$ cat src/rtl/my_axi4_lite_pkg.sv
// Shared AXI4-Lite types and constants for the bridge and its bus interface.
package my_axi4_lite_pkg;

  localparam int unsigned AXI4_LITE_DATA_BIT_WIDTH = 32;

  typedef enum logic [1:0] {
    OKAY   = 2'd0,
    EXOKAY = 2'd1,
    SLVERR = 2'd2,
    DECERR = 2'd3
  } resp_t;

endpackage

$ cat src/rtl/my_axi4_lite_mst_bridge_if.sv
// AXI4-Lite five-channel bus bundle with master and slave views.
interface axi4_lite_if #(
  parameter int unsigned ADDR_BIT_WIDTH = 4,
  parameter int unsigned DATA_BIT_WIDTH = 32
);
  import my_axi4_lite_pkg::*;

  localparam int unsigned STRB_BIT_WIDTH = DATA_BIT_WIDTH / 8;

  logic                      awvalid;
  logic                      awready;
  logic [ADDR_BIT_WIDTH-1:0] awaddr;
  logic                      wvalid;
  logic                      wready;
  logic [DATA_BIT_WIDTH-1:0] wdata;
  logic [STRB_BIT_WIDTH-1:0] wstrb;
  logic                      bvalid;
  logic                      bready;
  resp_t                     bresp;
  logic                      arvalid;
  logic                      arready;
  logic [ADDR_BIT_WIDTH-1:0] araddr;
  logic                      rvalid;
  logic                      rready;
  logic [DATA_BIT_WIDTH-1:0] rdata;
  resp_t                     rresp;

  modport mst_port (
    output awvalid, awaddr, wvalid, wdata, wstrb, bready, arvalid, araddr, rready,
    input  awready, wready, bvalid, bresp, arready, rvalid, rdata, rresp
  );

  modport slv_port (
    input  awvalid, awaddr, wvalid, wdata, wstrb, bready, arvalid, araddr, rready,
    output awready, wready, bvalid, bresp, arready, rvalid, rdata, rresp
  );

endinterface

$ cat src/rtl/my_axi4_lite_mst_bridge.sv
// AXI4-Lite master: one command in, one AXI transaction out, one response back.
// Single outstanding transaction; every AXI output comes straight from a flop.
module my_axi4_lite_mst_bridge
  import my_axi4_lite_pkg::*;
#(
  parameter int unsigned ADDR_BIT_WIDTH = 4,
  parameter int unsigned DATA_BIT_WIDTH = AXI4_LITE_DATA_BIT_WIDTH
) (
  input  logic                        i_clk,
  input  logic                        i_async_rst,
  input  logic                        i_cmd_valid,
  output logic                        o_cmd_ready,
  input  logic                        i_cmd_wr,
  input  logic [ADDR_BIT_WIDTH-1:0]   i_cmd_addr,
  input  logic [DATA_BIT_WIDTH-1:0]   i_cmd_wdata,
  input  logic [DATA_BIT_WIDTH/8-1:0] i_cmd_wstrb,
  output logic                        o_rsp_valid,
  input  logic                        i_rsp_ready,
  output logic                        o_rsp_wr,
  output logic [DATA_BIT_WIDTH-1:0]   o_rsp_rdata,
  output resp_t                       o_rsp_resp,
  axi4_lite_if.mst_port               if_m_axi4_lite
);

  localparam int unsigned STRB_BIT_WIDTH = DATA_BIT_WIDTH / 8;

  // Parameter consistency with the attached bus.
  if (ADDR_BIT_WIDTH != if_m_axi4_lite.ADDR_BIT_WIDTH) begin : g_addr_width_err
    $error("my_axi4_lite_mst_bridge: ADDR_BIT_WIDTH differs from interface");
  end
  if (DATA_BIT_WIDTH != if_m_axi4_lite.DATA_BIT_WIDTH) begin : g_data_width_err
    $error("my_axi4_lite_mst_bridge: DATA_BIT_WIDTH differs from interface");
  end
  if (DATA_BIT_WIDTH != AXI4_LITE_DATA_BIT_WIDTH) begin : g_data_width_32_err
    $error("my_axi4_lite_mst_bridge: only 32-bit data is supported");
  end

  typedef enum logic [2:0] {
    IDLE    = 3'd0,
    WR_AW_W = 3'd1,
    WR_B    = 3'd2,
    RD_AR   = 3'd3,
    RD_R    = 3'd4,
    RSP     = 3'd5
  } state_t;

  state_t                    state_q,     state_d;
  logic                      awvalid_q,   awvalid_d;
  logic                      wvalid_q,    wvalid_d;
  logic                      bready_q,    bready_d;
  logic                      arvalid_q,   arvalid_d;
  logic                      rready_q,    rready_d;
  logic                      aw_done_q,   aw_done_d;
  logic                      w_done_q,    w_done_d;
  logic [ADDR_BIT_WIDTH-1:0] addr_q,      addr_d;
  logic [DATA_BIT_WIDTH-1:0] wdata_q,     wdata_d;
  logic [STRB_BIT_WIDTH-1:0] wstrb_q,     wstrb_d;
  logic                      rsp_valid_q, rsp_valid_d;
  logic                      rsp_wr_q,    rsp_wr_d;
  logic [DATA_BIT_WIDTH-1:0] rsp_rdata_q, rsp_rdata_d;
  resp_t                     rsp_resp_q,  rsp_resp_d;

  logic aw_fire;
  logic w_fire;

  assign aw_fire = awvalid_q & if_m_axi4_lite.awready;
  assign w_fire  = wvalid_q  & if_m_axi4_lite.wready;

  // Next-state and next-register decode; everything holds unless a handshake moves it.
  always_comb begin
    state_d     = state_q;
    awvalid_d   = awvalid_q;
    wvalid_d    = wvalid_q;
    bready_d    = bready_q;
    arvalid_d   = arvalid_q;
    rready_d    = rready_q;
    aw_done_d   = aw_done_q;
    w_done_d    = w_done_q;
    addr_d      = addr_q;
    wdata_d     = wdata_q;
    wstrb_d     = wstrb_q;
    rsp_valid_d = rsp_valid_q;
    rsp_wr_d    = rsp_wr_q;
    rsp_rdata_d = rsp_rdata_q;
    rsp_resp_d  = rsp_resp_q;

    case (state_q)
      IDLE: begin
        if (i_cmd_valid) begin
          addr_d  = i_cmd_addr;
          wdata_d = i_cmd_wdata;
          wstrb_d = i_cmd_wstrb;
          if (i_cmd_wr) begin
            awvalid_d = 1'b1;
            wvalid_d  = 1'b1;
            aw_done_d = 1'b0;
            w_done_d  = 1'b0;
            state_d   = WR_AW_W;
          end else begin
            arvalid_d = 1'b1;
            state_d   = RD_AR;
          end
        end
      end
      WR_AW_W: begin
        // AW and W may complete in either order or together.
        if (aw_fire) awvalid_d = 1'b0;
        if (w_fire)  wvalid_d  = 1'b0;
        aw_done_d = aw_done_q | aw_fire;
        w_done_d  = w_done_q  | w_fire;
        if (aw_done_d && w_done_d) begin
          bready_d = 1'b1;
          state_d  = WR_B;
        end
      end
      WR_B: begin
        if (if_m_axi4_lite.bvalid && bready_q) begin
          bready_d    = 1'b0;
          rsp_resp_d  = if_m_axi4_lite.bresp;
          rsp_wr_d    = 1'b1;
          rsp_rdata_d = '0;
          rsp_valid_d = 1'b1;
          state_d     = RSP;
        end
      end
      RD_AR: begin
        if (arvalid_q && if_m_axi4_lite.arready) begin
          arvalid_d = 1'b0;
          rready_d  = 1'b1;
          state_d   = RD_R;
        end
      end
      RD_R: begin
        if (if_m_axi4_lite.rvalid && rready_q) begin
          rready_d    = 1'b0;
          rsp_rdata_d = if_m_axi4_lite.rdata;
          rsp_resp_d  = if_m_axi4_lite.rresp;
          rsp_wr_d    = 1'b0;
          rsp_valid_d = 1'b1;
          state_d     = RSP;
        end
      end
      RSP: begin
        if (i_rsp_ready) begin
          rsp_valid_d = 1'b0;
          state_d     = IDLE;
        end
      end
      default: state_d = IDLE;
    endcase
  end

  // State and capture registers; reset abandons any in-flight transaction.
  always_ff @(posedge i_clk or posedge i_async_rst) begin
    if (i_async_rst) begin
      state_q     <= IDLE;
      awvalid_q   <= 1'b0;
      wvalid_q    <= 1'b0;
      bready_q    <= 1'b0;
      arvalid_q   <= 1'b0;
      rready_q    <= 1'b0;
      aw_done_q   <= 1'b0;
      w_done_q    <= 1'b0;
      addr_q      <= '0;
      wdata_q     <= '0;
      wstrb_q     <= '0;
      rsp_valid_q <= 1'b0;
      rsp_wr_q    <= 1'b0;
      rsp_rdata_q <= '0;
      rsp_resp_q  <= OKAY;
    end else begin
      state_q     <= state_d;
      awvalid_q   <= awvalid_d;
      wvalid_q    <= wvalid_d;
      bready_q    <= bready_d;
      arvalid_q   <= arvalid_d;
      rready_q    <= rready_d;
      aw_done_q   <= aw_done_d;
      w_done_q    <= w_done_d;
      addr_q      <= addr_d;
      wdata_q     <= wdata_d;
      wstrb_q     <= wstrb_d;
      rsp_valid_q <= rsp_valid_d;
      rsp_wr_q    <= rsp_wr_d;
      rsp_rdata_q <= rsp_rdata_d;
      rsp_resp_q  <= rsp_resp_d;
    end
  end

  assign o_cmd_ready = (state_q == IDLE);
  assign o_rsp_valid = rsp_valid_q;
  assign o_rsp_wr    = rsp_wr_q;
  assign o_rsp_rdata = rsp_rdata_q;
  assign o_rsp_resp  = rsp_resp_q;

  assign if_m_axi4_lite.awvalid = awvalid_q;
  assign if_m_axi4_lite.awaddr  = addr_q;
  assign if_m_axi4_lite.wvalid  = wvalid_q;
  assign if_m_axi4_lite.wdata   = wdata_q;
  assign if_m_axi4_lite.wstrb   = wstrb_q;
  assign if_m_axi4_lite.bready  = bready_q;
  assign if_m_axi4_lite.arvalid = arvalid_q;
  assign if_m_axi4_lite.araddr  = addr_q;
  assign if_m_axi4_lite.rready  = rready_q;

endmodule

$ cat src/flat_wrapper.sv
// flat-port wrapper written by rule: the top's interface ports become plain ports
module my_axi4_lite_mst_bridge_flat import my_axi4_lite_pkg::*;
#(
  parameter int unsigned ADDR_BIT_WIDTH = 4,
  parameter int unsigned DATA_BIT_WIDTH = AXI4_LITE_DATA_BIT_WIDTH
)
  (i_clk, i_async_rst, i_cmd_valid, o_cmd_ready, i_cmd_wr, i_cmd_addr, i_cmd_wdata, i_cmd_wstrb, o_rsp_valid, i_rsp_ready, o_rsp_wr, o_rsp_rdata, o_rsp_resp, if_m_axi4_lite_awvalid, if_m_axi4_lite_awaddr, if_m_axi4_lite_wvalid, if_m_axi4_lite_wdata, if_m_axi4_lite_wstrb, if_m_axi4_lite_bready, if_m_axi4_lite_arvalid, if_m_axi4_lite_araddr, if_m_axi4_lite_rready, if_m_axi4_lite_awready, if_m_axi4_lite_wready, if_m_axi4_lite_bvalid, if_m_axi4_lite_bresp, if_m_axi4_lite_arready, if_m_axi4_lite_rvalid, if_m_axi4_lite_rdata, if_m_axi4_lite_rresp);
  axi4_lite_if #(.ADDR_BIT_WIDTH(ADDR_BIT_WIDTH), .DATA_BIT_WIDTH(DATA_BIT_WIDTH)) if_m_axi4_lite_i ();
  input  logic i_clk;
  input  logic i_async_rst;
  input  logic i_cmd_valid;
  output logic o_cmd_ready;
  input  logic i_cmd_wr;
  input  logic [ADDR_BIT_WIDTH-1:0] i_cmd_addr;
  input  logic [DATA_BIT_WIDTH-1:0] i_cmd_wdata;
  input  logic [DATA_BIT_WIDTH/8-1:0] i_cmd_wstrb;
  output logic o_rsp_valid;
  input  logic i_rsp_ready;
  output logic o_rsp_wr;
  output logic [DATA_BIT_WIDTH-1:0] o_rsp_rdata;
  output resp_t o_rsp_resp;
  output wire logic [$bits(if_m_axi4_lite_i.awvalid)-1:0] if_m_axi4_lite_awvalid;
  output wire logic [$bits(if_m_axi4_lite_i.awaddr)-1:0] if_m_axi4_lite_awaddr;
  output wire logic [$bits(if_m_axi4_lite_i.wvalid)-1:0] if_m_axi4_lite_wvalid;
  output wire logic [$bits(if_m_axi4_lite_i.wdata)-1:0] if_m_axi4_lite_wdata;
  output wire logic [$bits(if_m_axi4_lite_i.wstrb)-1:0] if_m_axi4_lite_wstrb;
  output wire logic [$bits(if_m_axi4_lite_i.bready)-1:0] if_m_axi4_lite_bready;
  output wire logic [$bits(if_m_axi4_lite_i.arvalid)-1:0] if_m_axi4_lite_arvalid;
  output wire logic [$bits(if_m_axi4_lite_i.araddr)-1:0] if_m_axi4_lite_araddr;
  output wire logic [$bits(if_m_axi4_lite_i.rready)-1:0] if_m_axi4_lite_rready;
  input wire logic [$bits(if_m_axi4_lite_i.awready)-1:0] if_m_axi4_lite_awready;
  input wire logic [$bits(if_m_axi4_lite_i.wready)-1:0] if_m_axi4_lite_wready;
  input wire logic [$bits(if_m_axi4_lite_i.bvalid)-1:0] if_m_axi4_lite_bvalid;
  input wire logic [$bits(if_m_axi4_lite_i.bresp)-1:0] if_m_axi4_lite_bresp;
  input wire logic [$bits(if_m_axi4_lite_i.arready)-1:0] if_m_axi4_lite_arready;
  input wire logic [$bits(if_m_axi4_lite_i.rvalid)-1:0] if_m_axi4_lite_rvalid;
  input wire logic [$bits(if_m_axi4_lite_i.rdata)-1:0] if_m_axi4_lite_rdata;
  input wire logic [$bits(if_m_axi4_lite_i.rresp)-1:0] if_m_axi4_lite_rresp;
  assign if_m_axi4_lite_awvalid = if_m_axi4_lite_i.awvalid;
  assign if_m_axi4_lite_awaddr = if_m_axi4_lite_i.awaddr;
  assign if_m_axi4_lite_wvalid = if_m_axi4_lite_i.wvalid;
  assign if_m_axi4_lite_wdata = if_m_axi4_lite_i.wdata;
  assign if_m_axi4_lite_wstrb = if_m_axi4_lite_i.wstrb;
  assign if_m_axi4_lite_bready = if_m_axi4_lite_i.bready;
  assign if_m_axi4_lite_arvalid = if_m_axi4_lite_i.arvalid;
  assign if_m_axi4_lite_araddr = if_m_axi4_lite_i.araddr;
  assign if_m_axi4_lite_rready = if_m_axi4_lite_i.rready;
  assign if_m_axi4_lite_i.awready = if_m_axi4_lite_awready;
  assign if_m_axi4_lite_i.wready = if_m_axi4_lite_wready;
  assign if_m_axi4_lite_i.bvalid = if_m_axi4_lite_bvalid;
  assign if_m_axi4_lite_i.bresp = if_m_axi4_lite_bresp;
  assign if_m_axi4_lite_i.arready = if_m_axi4_lite_arready;
  assign if_m_axi4_lite_i.rvalid = if_m_axi4_lite_rvalid;
  assign if_m_axi4_lite_i.rdata = if_m_axi4_lite_rdata;
  assign if_m_axi4_lite_i.rresp = if_m_axi4_lite_rresp;
  my_axi4_lite_mst_bridge #(.ADDR_BIT_WIDTH(ADDR_BIT_WIDTH), .DATA_BIT_WIDTH(DATA_BIT_WIDTH)) u_core (.i_clk(i_clk), .i_async_rst(i_async_rst), .i_cmd_valid(i_cmd_valid), .o_cmd_ready(o_cmd_ready), .i_cmd_wr(i_cmd_wr), .i_cmd_addr(i_cmd_addr), .i_cmd_wdata(i_cmd_wdata), .i_cmd_wstrb(i_cmd_wstrb), .o_rsp_valid(o_rsp_valid), .i_rsp_ready(i_rsp_ready), .o_rsp_wr(o_rsp_wr), .o_rsp_rdata(o_rsp_rdata), .o_rsp_resp(o_rsp_resp), .if_m_axi4_lite(if_m_axi4_lite_i));
endmodule
$ cat config.mk
export PLATFORM = ihp-sg13g2
export DESIGN_NAME = my_axi4_lite_mst_bridge_flat
export DESIGN_NICKNAME = d
export VERILOG_FILES = /design/src/rtl/my_axi4_lite_pkg.sv /design/src/rtl/my_axi4_lite_mst_bridge_if.sv /design/src/rtl/my_axi4_lite_mst_bridge.sv /design/src/flat_wrapper.sv
export SDC_FILE = /design/constraint.sdc
export NUM_CORES = 1
export LEC_CHECK = 0
export BUFFER_PORTS_ARGS = -buffer_cell sg13g2_buf_2
export CAP_MARGIN = 40
export CORE_MARGIN = 30
export CORE_UTILIZATION = 49
export DETAILED_ROUTE_END_ITERATION = 8
export PLACE_DENSITY = 0.87
export SYNTH_ARGS = -nofsm -noshare
export SYNTH_HDL_FRONTEND = slang
export SYNTH_SLANG_ARGS = --single-unit
$ cat constraint.sdc
create_clock -name i_clk -period 2.9 [get_ports i_clk]
set_clock_uncertainty 0.15 [all_clocks]
set_input_delay 0.29 -clock i_clk [delete_from_list [all_inputs] [get_ports i_clk]]
set_output_delay 0.29 -clock i_clk [all_outputs]
set_load 0.005 [all_outputs]
### Word level (Yosys, flattened, before mapping)

Index checks and enable logic that the tools add are counted.

* equal/unequal tests: 15
* multiplexer cells: 39
* bitwise gates (word level): 4
* reduce and logical (&&, ||, !) cells: 21

Operator list (count)
* 32-bit two-way mux: 2
* 32-bit case mux with 2 select lines: 1
* 3-bit two-way mux: 6
* 3-bit case mux with 6 select lines: 1
* 1-bit two-way mux: 16
* 1-bit case mux with 2 select lines: 8
* 4-bit AND reduction: 4
* 2-bit by 1-bit inequality test with 1-bit output, second input constant: 7
* 3-bit AND reduction: 4
* 2-bit nonzero test: 5
* 3-bit by 2-bit == test with 1-bit output, second input constant: 2
* 3-bit == test, second input constant: 2
* 2-bit two-way mux: 3
* 2-bit inequality test, second input constant: 3
* 6-bit AND reduction: 1
* 1-bit logical AND: 4
* 2-bit case mux with 2 select lines: 1
* 3-bit by 1-bit == test with 1-bit output, second input constant: 1
* 3-bit logical NOT: 1
* 1-bit case mux with 3 select lines: 1
* 3-bit nonzero test: 1
* 1-bit AND: 2
* 1-bit OR: 2
* 2-bit AND reduction: 1

* bits in registers: 86
* input bits: 86
* output and inout port bits: 86
* word-level logic and storage cells: 94

### Depth between registers and ports, before layout

Gate-level depths: netlist of run 1.

* word-level depth: 5
* depth in mapped cells: 8
* gate-level depth less buffers: 5

### Worst setup path after synthesis of run 1

No wires, ideal clock.

* path type: register to register
* from: reg u_core.state_q[2]
* to: reg u_core.state_q[2]
* library setup time: 0.119 ns
* arrival: 0.925 ns
* required time: 2.631 ns
* slack: 1.706 ns
* cell stages (with the launch flop): 6
* path buffers: 0
* clock period less this slack: 1.194 ns
* cells stage by stage: dfrbpq_1 -> nand2b_2 -> nand3b_1 -> and2_1 -> nand4_1 -> mux2_1

* word-level cells in the longest chain between the ends: 3
* elaborated cells on any way between the ends: 14
* those cells by class: eq/ne (11); mux (1); reduce/logical (2)

Ends and longest elaborated chain
* from (decl): RTL line my_axi4_lite_mst_bridge.sv:47 `state_t state_q, state_d;`
* from (signal assigned): RTL line my_axi4_lite_mst_bridge.sv:172 `state_q <= state_d;`
* 3-bit == test (tied with other cells): RTL line my_axi4_lite_mst_bridge.sv:87 `case (state_q)`
* 2-bit by 1-bit inequality test with 1-bit output (no source line) / 2-bit inequality test (equally long branches)
* 6-bit AND reduction (no source line)

Parallel ways exist; a longest one is shown, timed or not.
A chain may end at the register's enable or synchronous reset.

### Final worst setup path of run 1

* from: reg u_core.state_q[1]
* to: reg u_core.rsp_resp_q[0] (netlist: u_core.o_rsp_resp[0])

* word-level cells in the longest chain between the ends: 3
* elaborated cells on any way between the ends: 7
* those cells by class: eq/ne (4); mux (1); reduce/logical (2)

Ends and longest elaborated chain
* 3-bit == test / 3-bit by 2-bit == test with 1-bit output (equally long branches): RTL line my_axi4_lite_mst_bridge.sv:87
* 2-bit by 1-bit inequality test with 1-bit output (no source line) / 2-bit nonzero test (equally long branches)
* 3-bit AND reduction (no source line)
* to (signal assigned): RTL line my_axi4_lite_mst_bridge.sv:186 `rsp_resp_q <= rsp_resp_d;`
* to (decl): RTL line my_axi4_lite_mst_bridge.sv:61 `resp_t rsp_resp_q, rsp_resp_d;`

Parallel ways exist; a longest one is shown, timed or not.

==> flow_metrics.py, run 1 <==
metrics = {
    "pwr": {
        "internal-power_mw": 3.51,
        "vdd_drop_max_v": 0.00969,
        "comb_power_share": 0.294,
        "seqPwrFrac": 0.549,
        "p_leak_nw": 310,
        "powerDensity_nw_per_um2": 482,
        "swShare": 0.242,
        "p_clk_frac": 0.157,
        "p_switching_mw": 1.12,
    },
    "timing": {
        "tightest_slew_ns": 0.313,
        "hold_viol_final": 0,
        "fmax_mhz": 571,
        "drv_slew": 0,
        "min_period_ns": 1.75,
        "fin_crit_sh": 0.604,
        "setup_viol": 0,
        "finalWorstSetupSlack_ns": 1.15,
        "rsz0062_at_grt": "false",
        "final.setup.tns_ns": 0,
        "slew_headroom": 0.875,
        "drv_fanout": 1,
    },
    "worst_setup_path": {
        "cp-startpoint": "u_core.state_q[1]$_DFFE_PP0P_",
        "regToRegStartpoint": "u_core.state_q[1]$_DFFE_PP0P_",
        "critPathArrivalTime_ns": 1.82,
        "end_kind": "register",
        "path_class": "register to register",
        "worstSetupStartpointType": "register",
        "cp_max_fo": 8,
        "required_ns": 2.97,
    },
    "drt": {
        "route.detailed.drc": 0,
        "routed_wirelength_mm": 18.7,
        "firstDrtPassIters": 4,
        "vias": 3172,
        "antenna_left": 0,
        "drtIter0Drc": 135,
        "wl_per_cell_um": 33.2,
        "viasPerCell": 5.62,
    },
    "placed_design": {
        "placed_area_um2": 7980,
        "place.gp.congestion": 0.602,
        "dp_slack_ns": 1.19,
        "hpwl_mm": 13.7,
        "io_buffer_count": 171,
    },
    "synthesis": {
        "netlist_top_cells_area": "dfrbpq_1 (64%), mux2_1 (13%), a22oi_1 (5.6%)",
        "yosys_warnings": 1,
        "ys_seq_area_frac": 0.637,
        "yosysTopAreaCellShare": 0.637,
        "synthFlopType": "dfrbpq_1",
        "synth.largest_area_cell": "dfrbpq_1",
        "yosys-top-cells-count": "dfrbpq_1 (86), mux2_1 (47), inv_1 (37)",
        "syn_nets": 369,
        "syn_area_per_cell_um2": 23.4,
        "syn_inst": 283,
        "ys_ff_latch": 86,
        "syn_area_um2": 6620,
        "synth_most_common_cell": "dfrbpq_1",
        "synth.distinct_cells": 27,
    },
    "cts": {
        "clock_sinks": 86,
        "clkLatencyLatePin_ns": 0.33,
        "htreeDepth": 4,
        "clock-root-buffer": "buf_4",
        "clk_pin_slew_ns": 0.04,
        "cts_tree": "built",
        "ctsLongestPathBuffers": 2,
        "cts_setup_buffers": 0,
        "cts-buffers-inserted": 17,
    },
    "grt": {
        "first_global_vias": 3278,
        "grt_remaining_overflow": 0,
        "grt_usage": 0.0799,
        "antenna_found_initial": 0,
        "grt_pass1_wl_mm": 26.5,
        "grt_start_max_net_pins": 17,
    },
    "status": {
        "outcome": "finished, violations left",
        "violations": "max-fanout violations",
    },
    "finish": {
        "drive_gt1_frac": 0.349,
        "syn2layout_area_growth_pct": 45.0,
        "nets": 642,
        "diodes": 0,
        "fin_area_um2": 9600,
        "fillerInstances": 549,
        "utilization": 0.732,
    },
    "floorplanning": {
        "rows": 30,
        "die_w_um": 176,
        "n_tap_cell": 0,
        "pin_count": 172,
        "die_h_um": 176,
        "start_util": 0.505,
        "die_area_um2": 31100,
        "core_um2": 13100,
    },
    "run": {
        "drv_cap": 0,
    },
    "hold_path": {
        "hold_path_class": "input pin to register",
        "worstHoldStart": "if_m_axi4_lite_bvalid",
    },
}
## worst paths after layout
check                                                              end  slack [ns]  cells past startpoint
max reg2reg                           u_core.o_rsp_resp[0]$_DFFE_PP0P_        1.15                      7
max                                   u_core.o_rsp_resp[0]$_DFFE_PP0P_        1.15                      7
min reg2reg                                u_core.o_rsp_wr$_DFFE_PP0P_        0.15                      2
min                                        u_core.o_rsp_wr$_DFFE_PP0P_        0.03                      3
min in group asynchronous           u_core.o_rsp_rdata[11]$_DFFE_PP0P_        0.14                      2
max in group asynchronous  u_core.if_m_axi4_lite.araddr[0]$_DFFE_PP0P_        1.76                      5
## placed cells by master (no fill, tap or decap), drive strengths merged, types with 3 or more instances in the layout
cell type	netlist	final
a21oi	8	8
nor2	4	4
dfrbpq	86	86
nand3	5	5
nand2	14	14
nand4	4	4
mux2	47	47
inv	38	48
buf	20	219
a22oi	34	34
nand3b	3	3
o21ai	7	7
and2	3	3
dlygate4sd3	0	72
## per-layer routing
layer,track usage,wire length (um)
Metal2,0.214,10500
Metal5,0,0
Metal4,0.00316,709
Metal3,0.115,7520
## stage by stage
| stage | std cells | hold slack (ns) | total power [mW] |
|---|---|---|---|
| 3_3_place_gp | 465 | 0.131 | 3.78 |
| 4_1_cts | 559 | 0.00107 | 4.62 |
| 5_1_grt | 564 | 0.00832 | 4.85 |
| 2_1_floorplan | 283 | 0.113 | 3.35 |
| 3_5_place_dp | 465 | 0.135 | 3.84 |
| 6_report | 564 | 0.0260 | 4.63 |
## registers in the layout, summed over array words and instances (netlist names)
signal	flops
u_core.if_m_axi4_lite.wdata	32
u_core.o_rsp_rdata	32
u_core.if_m_axi4_lite.araddr	4
u_core.if_m_axi4_lite.wstrb	4
u_core.state_q	3
u_core.o_rsp_resp	2
u_core.aw_done_q	1
u_core.if_m_axi4_lite.arvalid	1
u_core.if_m_axi4_lite.awvalid	1
u_core.if_m_axi4_lite.bready	1
u_core.if_m_axi4_lite.rready	1
u_core.if_m_axi4_lite.wvalid	1
u_core.o_rsp_valid	1
u_core.o_rsp_wr	1
u_core.w_done_q	1
## power groups by stage
stage | Sequential [mW] | Combinational (mW) | Clock (mW)
2_1_floorplan | 2.52 | 0.831 | 0
3_3_place_gp | 2.53 | 1.25 | 0
3_5_place_dp | 2.54 | 1.29 | 0
4_1_cts | 2.54 | 1.35 | 0.741
5_1_grt | 2.58 | 1.48 | 0.788
6_report | 2.54 | 1.36 | 0.726
## cell families (layout without fill, tap and decap cells)
logic type / count (synthesis) / in the layout / share of synthesized area
buf+inv: 58 / 339 / 0.0949
simple gates: 42 / 42 / 0.0614
flops: 86 / 86 / 0.637
compound gates: 50 / 50 / 0.0782
mux: 47 / 47 / 0.129
## worst max-delay path: stages, from the launching register on
cell      delay, ns
dfrbpq_1       0.20
buf_1          0.16
nand2b_2       0.12
nand3b_1       0.19
nand3_1        0.19
buf_1          0.22
buf_1          0.21
mux2_1         0.19
## area by class of cell
cell class / instances / area [um2] / area share
flip-flops and latches: 86 / 4210 / 0.439
repair buffers: 274 / 2950 / 0.308
multi-input cells: 139 / 1780 / 0.185
clock buffers: 17 / 392 / 0.0408
inverters: 38 / 209 / 0.0217
clock inverters: 10 / 54.4 / 0.00567
## timing repair
item                                   in CTS  in global routing
hold buffers                               67                  5
endpoints found under the hold margin      67                  5
gates resized for setup                     0                  0
Note: power is estimated with default switching activity, not from simulation.
==> inputs of run 2 (changes only) <==
Settings changed: CORE_UTILIZATION 49 to 44, PLACE_DENSITY 0.87 to 0.83.
Clock period 2.9 ns to 1.6 ns, I/O delays scaled along.
==> run 2 against run 1 <==
The flow still finishes with violations (max-fanout violations); die area up 7.4%; setup slack got worse by 1.1 ns; clock-buffer cell count is the same; fmax increased by 14%; combinational power increased by 90%; highest routed layer unchanged.
==> flow_metrics.py, run 2 (synthesis results as in run 1) <==
metrics = {
    "timing": {
        "slew_headroom": 0.899,
        "drv_fanout": 1,
        "drv_slew": 0,
        "setup_viol": 0,
        "min_period_ns": 1.53,
        "fmax_mhz": 652,
        "rsz0062_at_grt": "false",
        "hold_viol_final": 0,
        "final.setup.tns_ns": 0,
        "fin_crit_sh": 0.959,
        "tightest_slew_ns": 0.253,
    },
    "floorplanning": {
        "pin_count": 172,
        "core_um2": 14800,
        "die_h_um": 183,
        "rows": 32,
        "die_w_um": 183,
        "start_util": 0.447,
        "die_area_um2": 33400,
        "n_tap_cell": 0,
    },
    "grt": {
        "first_global_vias": 3426,
        "grt_remaining_overflow": 0,
        "grt_start_max_net_pins": 17,
        "grt_pass1_wl_mm": 26.9,
        "grt_usage": 0.0743,
        "antenna_found_initial": 0,
    },
    "run": {
        "drv_cap": 0,
    },
    "worst_setup_path": {
        "end_kind": "register",
        "slowest_stage": "dlygate4sd3_1",
        "r2r_setup_slack_ns": 0.07,
        "crit_family": "buffers and inverters",
        "path_class": "register to register",
        "cp_max_fo": 8,
        "required_ns": 1.66,
        "cpPeakStageDelay_ns": 0.38,
        "critPathArrivalTime_ns": 1.60,
        "cp_num_buf_inv": 2,
        "path_cells": "nor3_2, and2_1, buf_1, a22oi_1, dlygate4sd3_1",
        "worstSetupStartpointType": "register",
    },
    "hold_path": {
        "hold_path_class": "input pin to register",
    },
    "finish": {
        "final_common_cell": "buf_2",
        "syn2layout_area_growth_pct": 50.0,
        "fillerInstances": 639,
        "diodes": 0,
        "final_cell_mix": "buf_2 (176), dlygate4sd3_1 (86), dfrbpq_1 (86), mux2_1 (47), inv_1 (46)",
        "nets": 664,
        "drive_gt1_frac": 0.348,
        "fin_cells": 586,
    },
    "cts": {
        "clock-root-buffer": "buf_4",
        "clock_sinks": 86,
        "htreeDepth": 4,
        "cts-buffers-inserted": 17,
        "clkLatencyLatePin_ns": 0.33,
        "ctsLongestPathBuffers": 2,
        "clk_pin_slew_ns": 0.03,
        "cts_tree": "built",
    },
    "drt": {
        "viasPerCell": 5.51,
        "wl_metal3_mm": 7.49,
        "wl_metal2_mm": 10.7,
        "route.metal4.wl_um": 569,
        "wl_per_cell_um": 32.0,
        "firstDrtPassIters": 4,
        "routed_wirelength_mm": 18.7,
        "route.detailed.drc": 0,
        "vias": 3226,
        "antenna_left": 0,
        "drtIter0Drc": 126,
        "top_layer_used": "Metal4",
    },
    "placed_design": {
        "place.gp.congestion": 0.577,
        "io_buffer_count": 171,
        "dp_cells": 471,
        "hpwl_mm": 13.9,
    },
    "status": {
        "violations": "max-fanout violations",
        "outcome": "finished, violations left",
    },
    "pwr": {
        "powerDensity_nw_per_um2": 855,
        "vdd_drop_max_v": 0.0127,
        "p_leak_nw": 405,
    },
}
run 2: cell types whose count changed in the layout (fill, tap and decap cells not counted):
| cell | before | now |
|---|---|---|
| buf_1 | 30 | 32 |
| buf_2 | 172 | 176 |
| buf_8 | 16 | 18 |
| dlygate4sd3_1 | 72 | 86 |
| inv_1 | 47 | 46 |
| inv_2 | 1 | 2 |
run 2: timing repair:
action,CTS,global route
resized for setup,0,1
hold endpoints to repair,86,0
setup buffers,0,2
endpoints found under the setup margin,0,14
hold buffers,86,0
run 2: through the flow:
stage	cell area (um2)	util	power [mW]	setup slack, ns	hold WS (ns)
2_1_floorplan	6620	-	6.06	0.332	0.0890
3_3_place_gp	8060	0.544	6.92	0.215	0.124
5_1_grt	9930	0.671	8.93	0.00438	0.0170
6_report	9930	0.671	8.49	0.0659	0.0156
4_1_cts	9910	0.669	8.51	0.0595	0.00239
3_5_place_dp	8060	0.544	7.02	0.0639	0.134
run 2: area by class of cell:
cell class,instances,area [um2],share of cell area
flip-flops and latches,86,4210,0.424
inverters,38,210,0.0212
clock buffers,17,392,0.0395
repair buffers,296,3280,0.330
multi-input cells,139,1780,0.179
clock inverters,10,54.4,0.00548
run 2: tightest hold or removal path, cell delays in order:
cell and delay (ns):
buf_2 0.06, and3_1 0.09, o21ai_1 0.10, nand2_1 0.05
run 2: routing by layer:
layer / up-vias / track usage
Metal3: 70 / 0.108
Metal5: - / 0
Metal2: 1516 / 0.196
Metal1: 1640 / -
Metal4: 0 / 0.00371
run 2: report_power, final:
| group | switching [mW] | internal (mW) | total (mW) |
|---|---|---|---|
| Combinational | 1.11 | 1.46 | 2.58 |
| Sequential | 0.381 | 4.23 | 4.61 |
| Clock | 0.537 | 0.771 | 1.31 |
run 2: worst paths after layout:
| kind | startpoint | to | cells after the start |
|---|---|---|---|
| max | u_core.state_q[0]$_DFFE_PP0P_ | u_core.aw_done_q$_DFFE_PP0P_ | 5 |
| min | i_cmd_valid | u_core.if_m_axi4_lite.awvalid$_DFFE_PP0P_ | 4 |
| max reg2reg | u_core.state_q[0]$_DFFE_PP0P_ | u_core.aw_done_q$_DFFE_PP0P_ | 5 |
| min reg2reg | u_core.o_rsp_valid$_DFFE_PP0P_ | u_core.o_rsp_valid$_DFFE_PP0P_ | 2 |
| max in group asynchronous | i_async_rst | u_core.o_rsp_rdata[26]$_DFFE_PP0P_ | 5 |
| min in group asynchronous | i_async_rst | u_core.o_rsp_rdata[14]$_DFFE_PP0P_ | 3 |
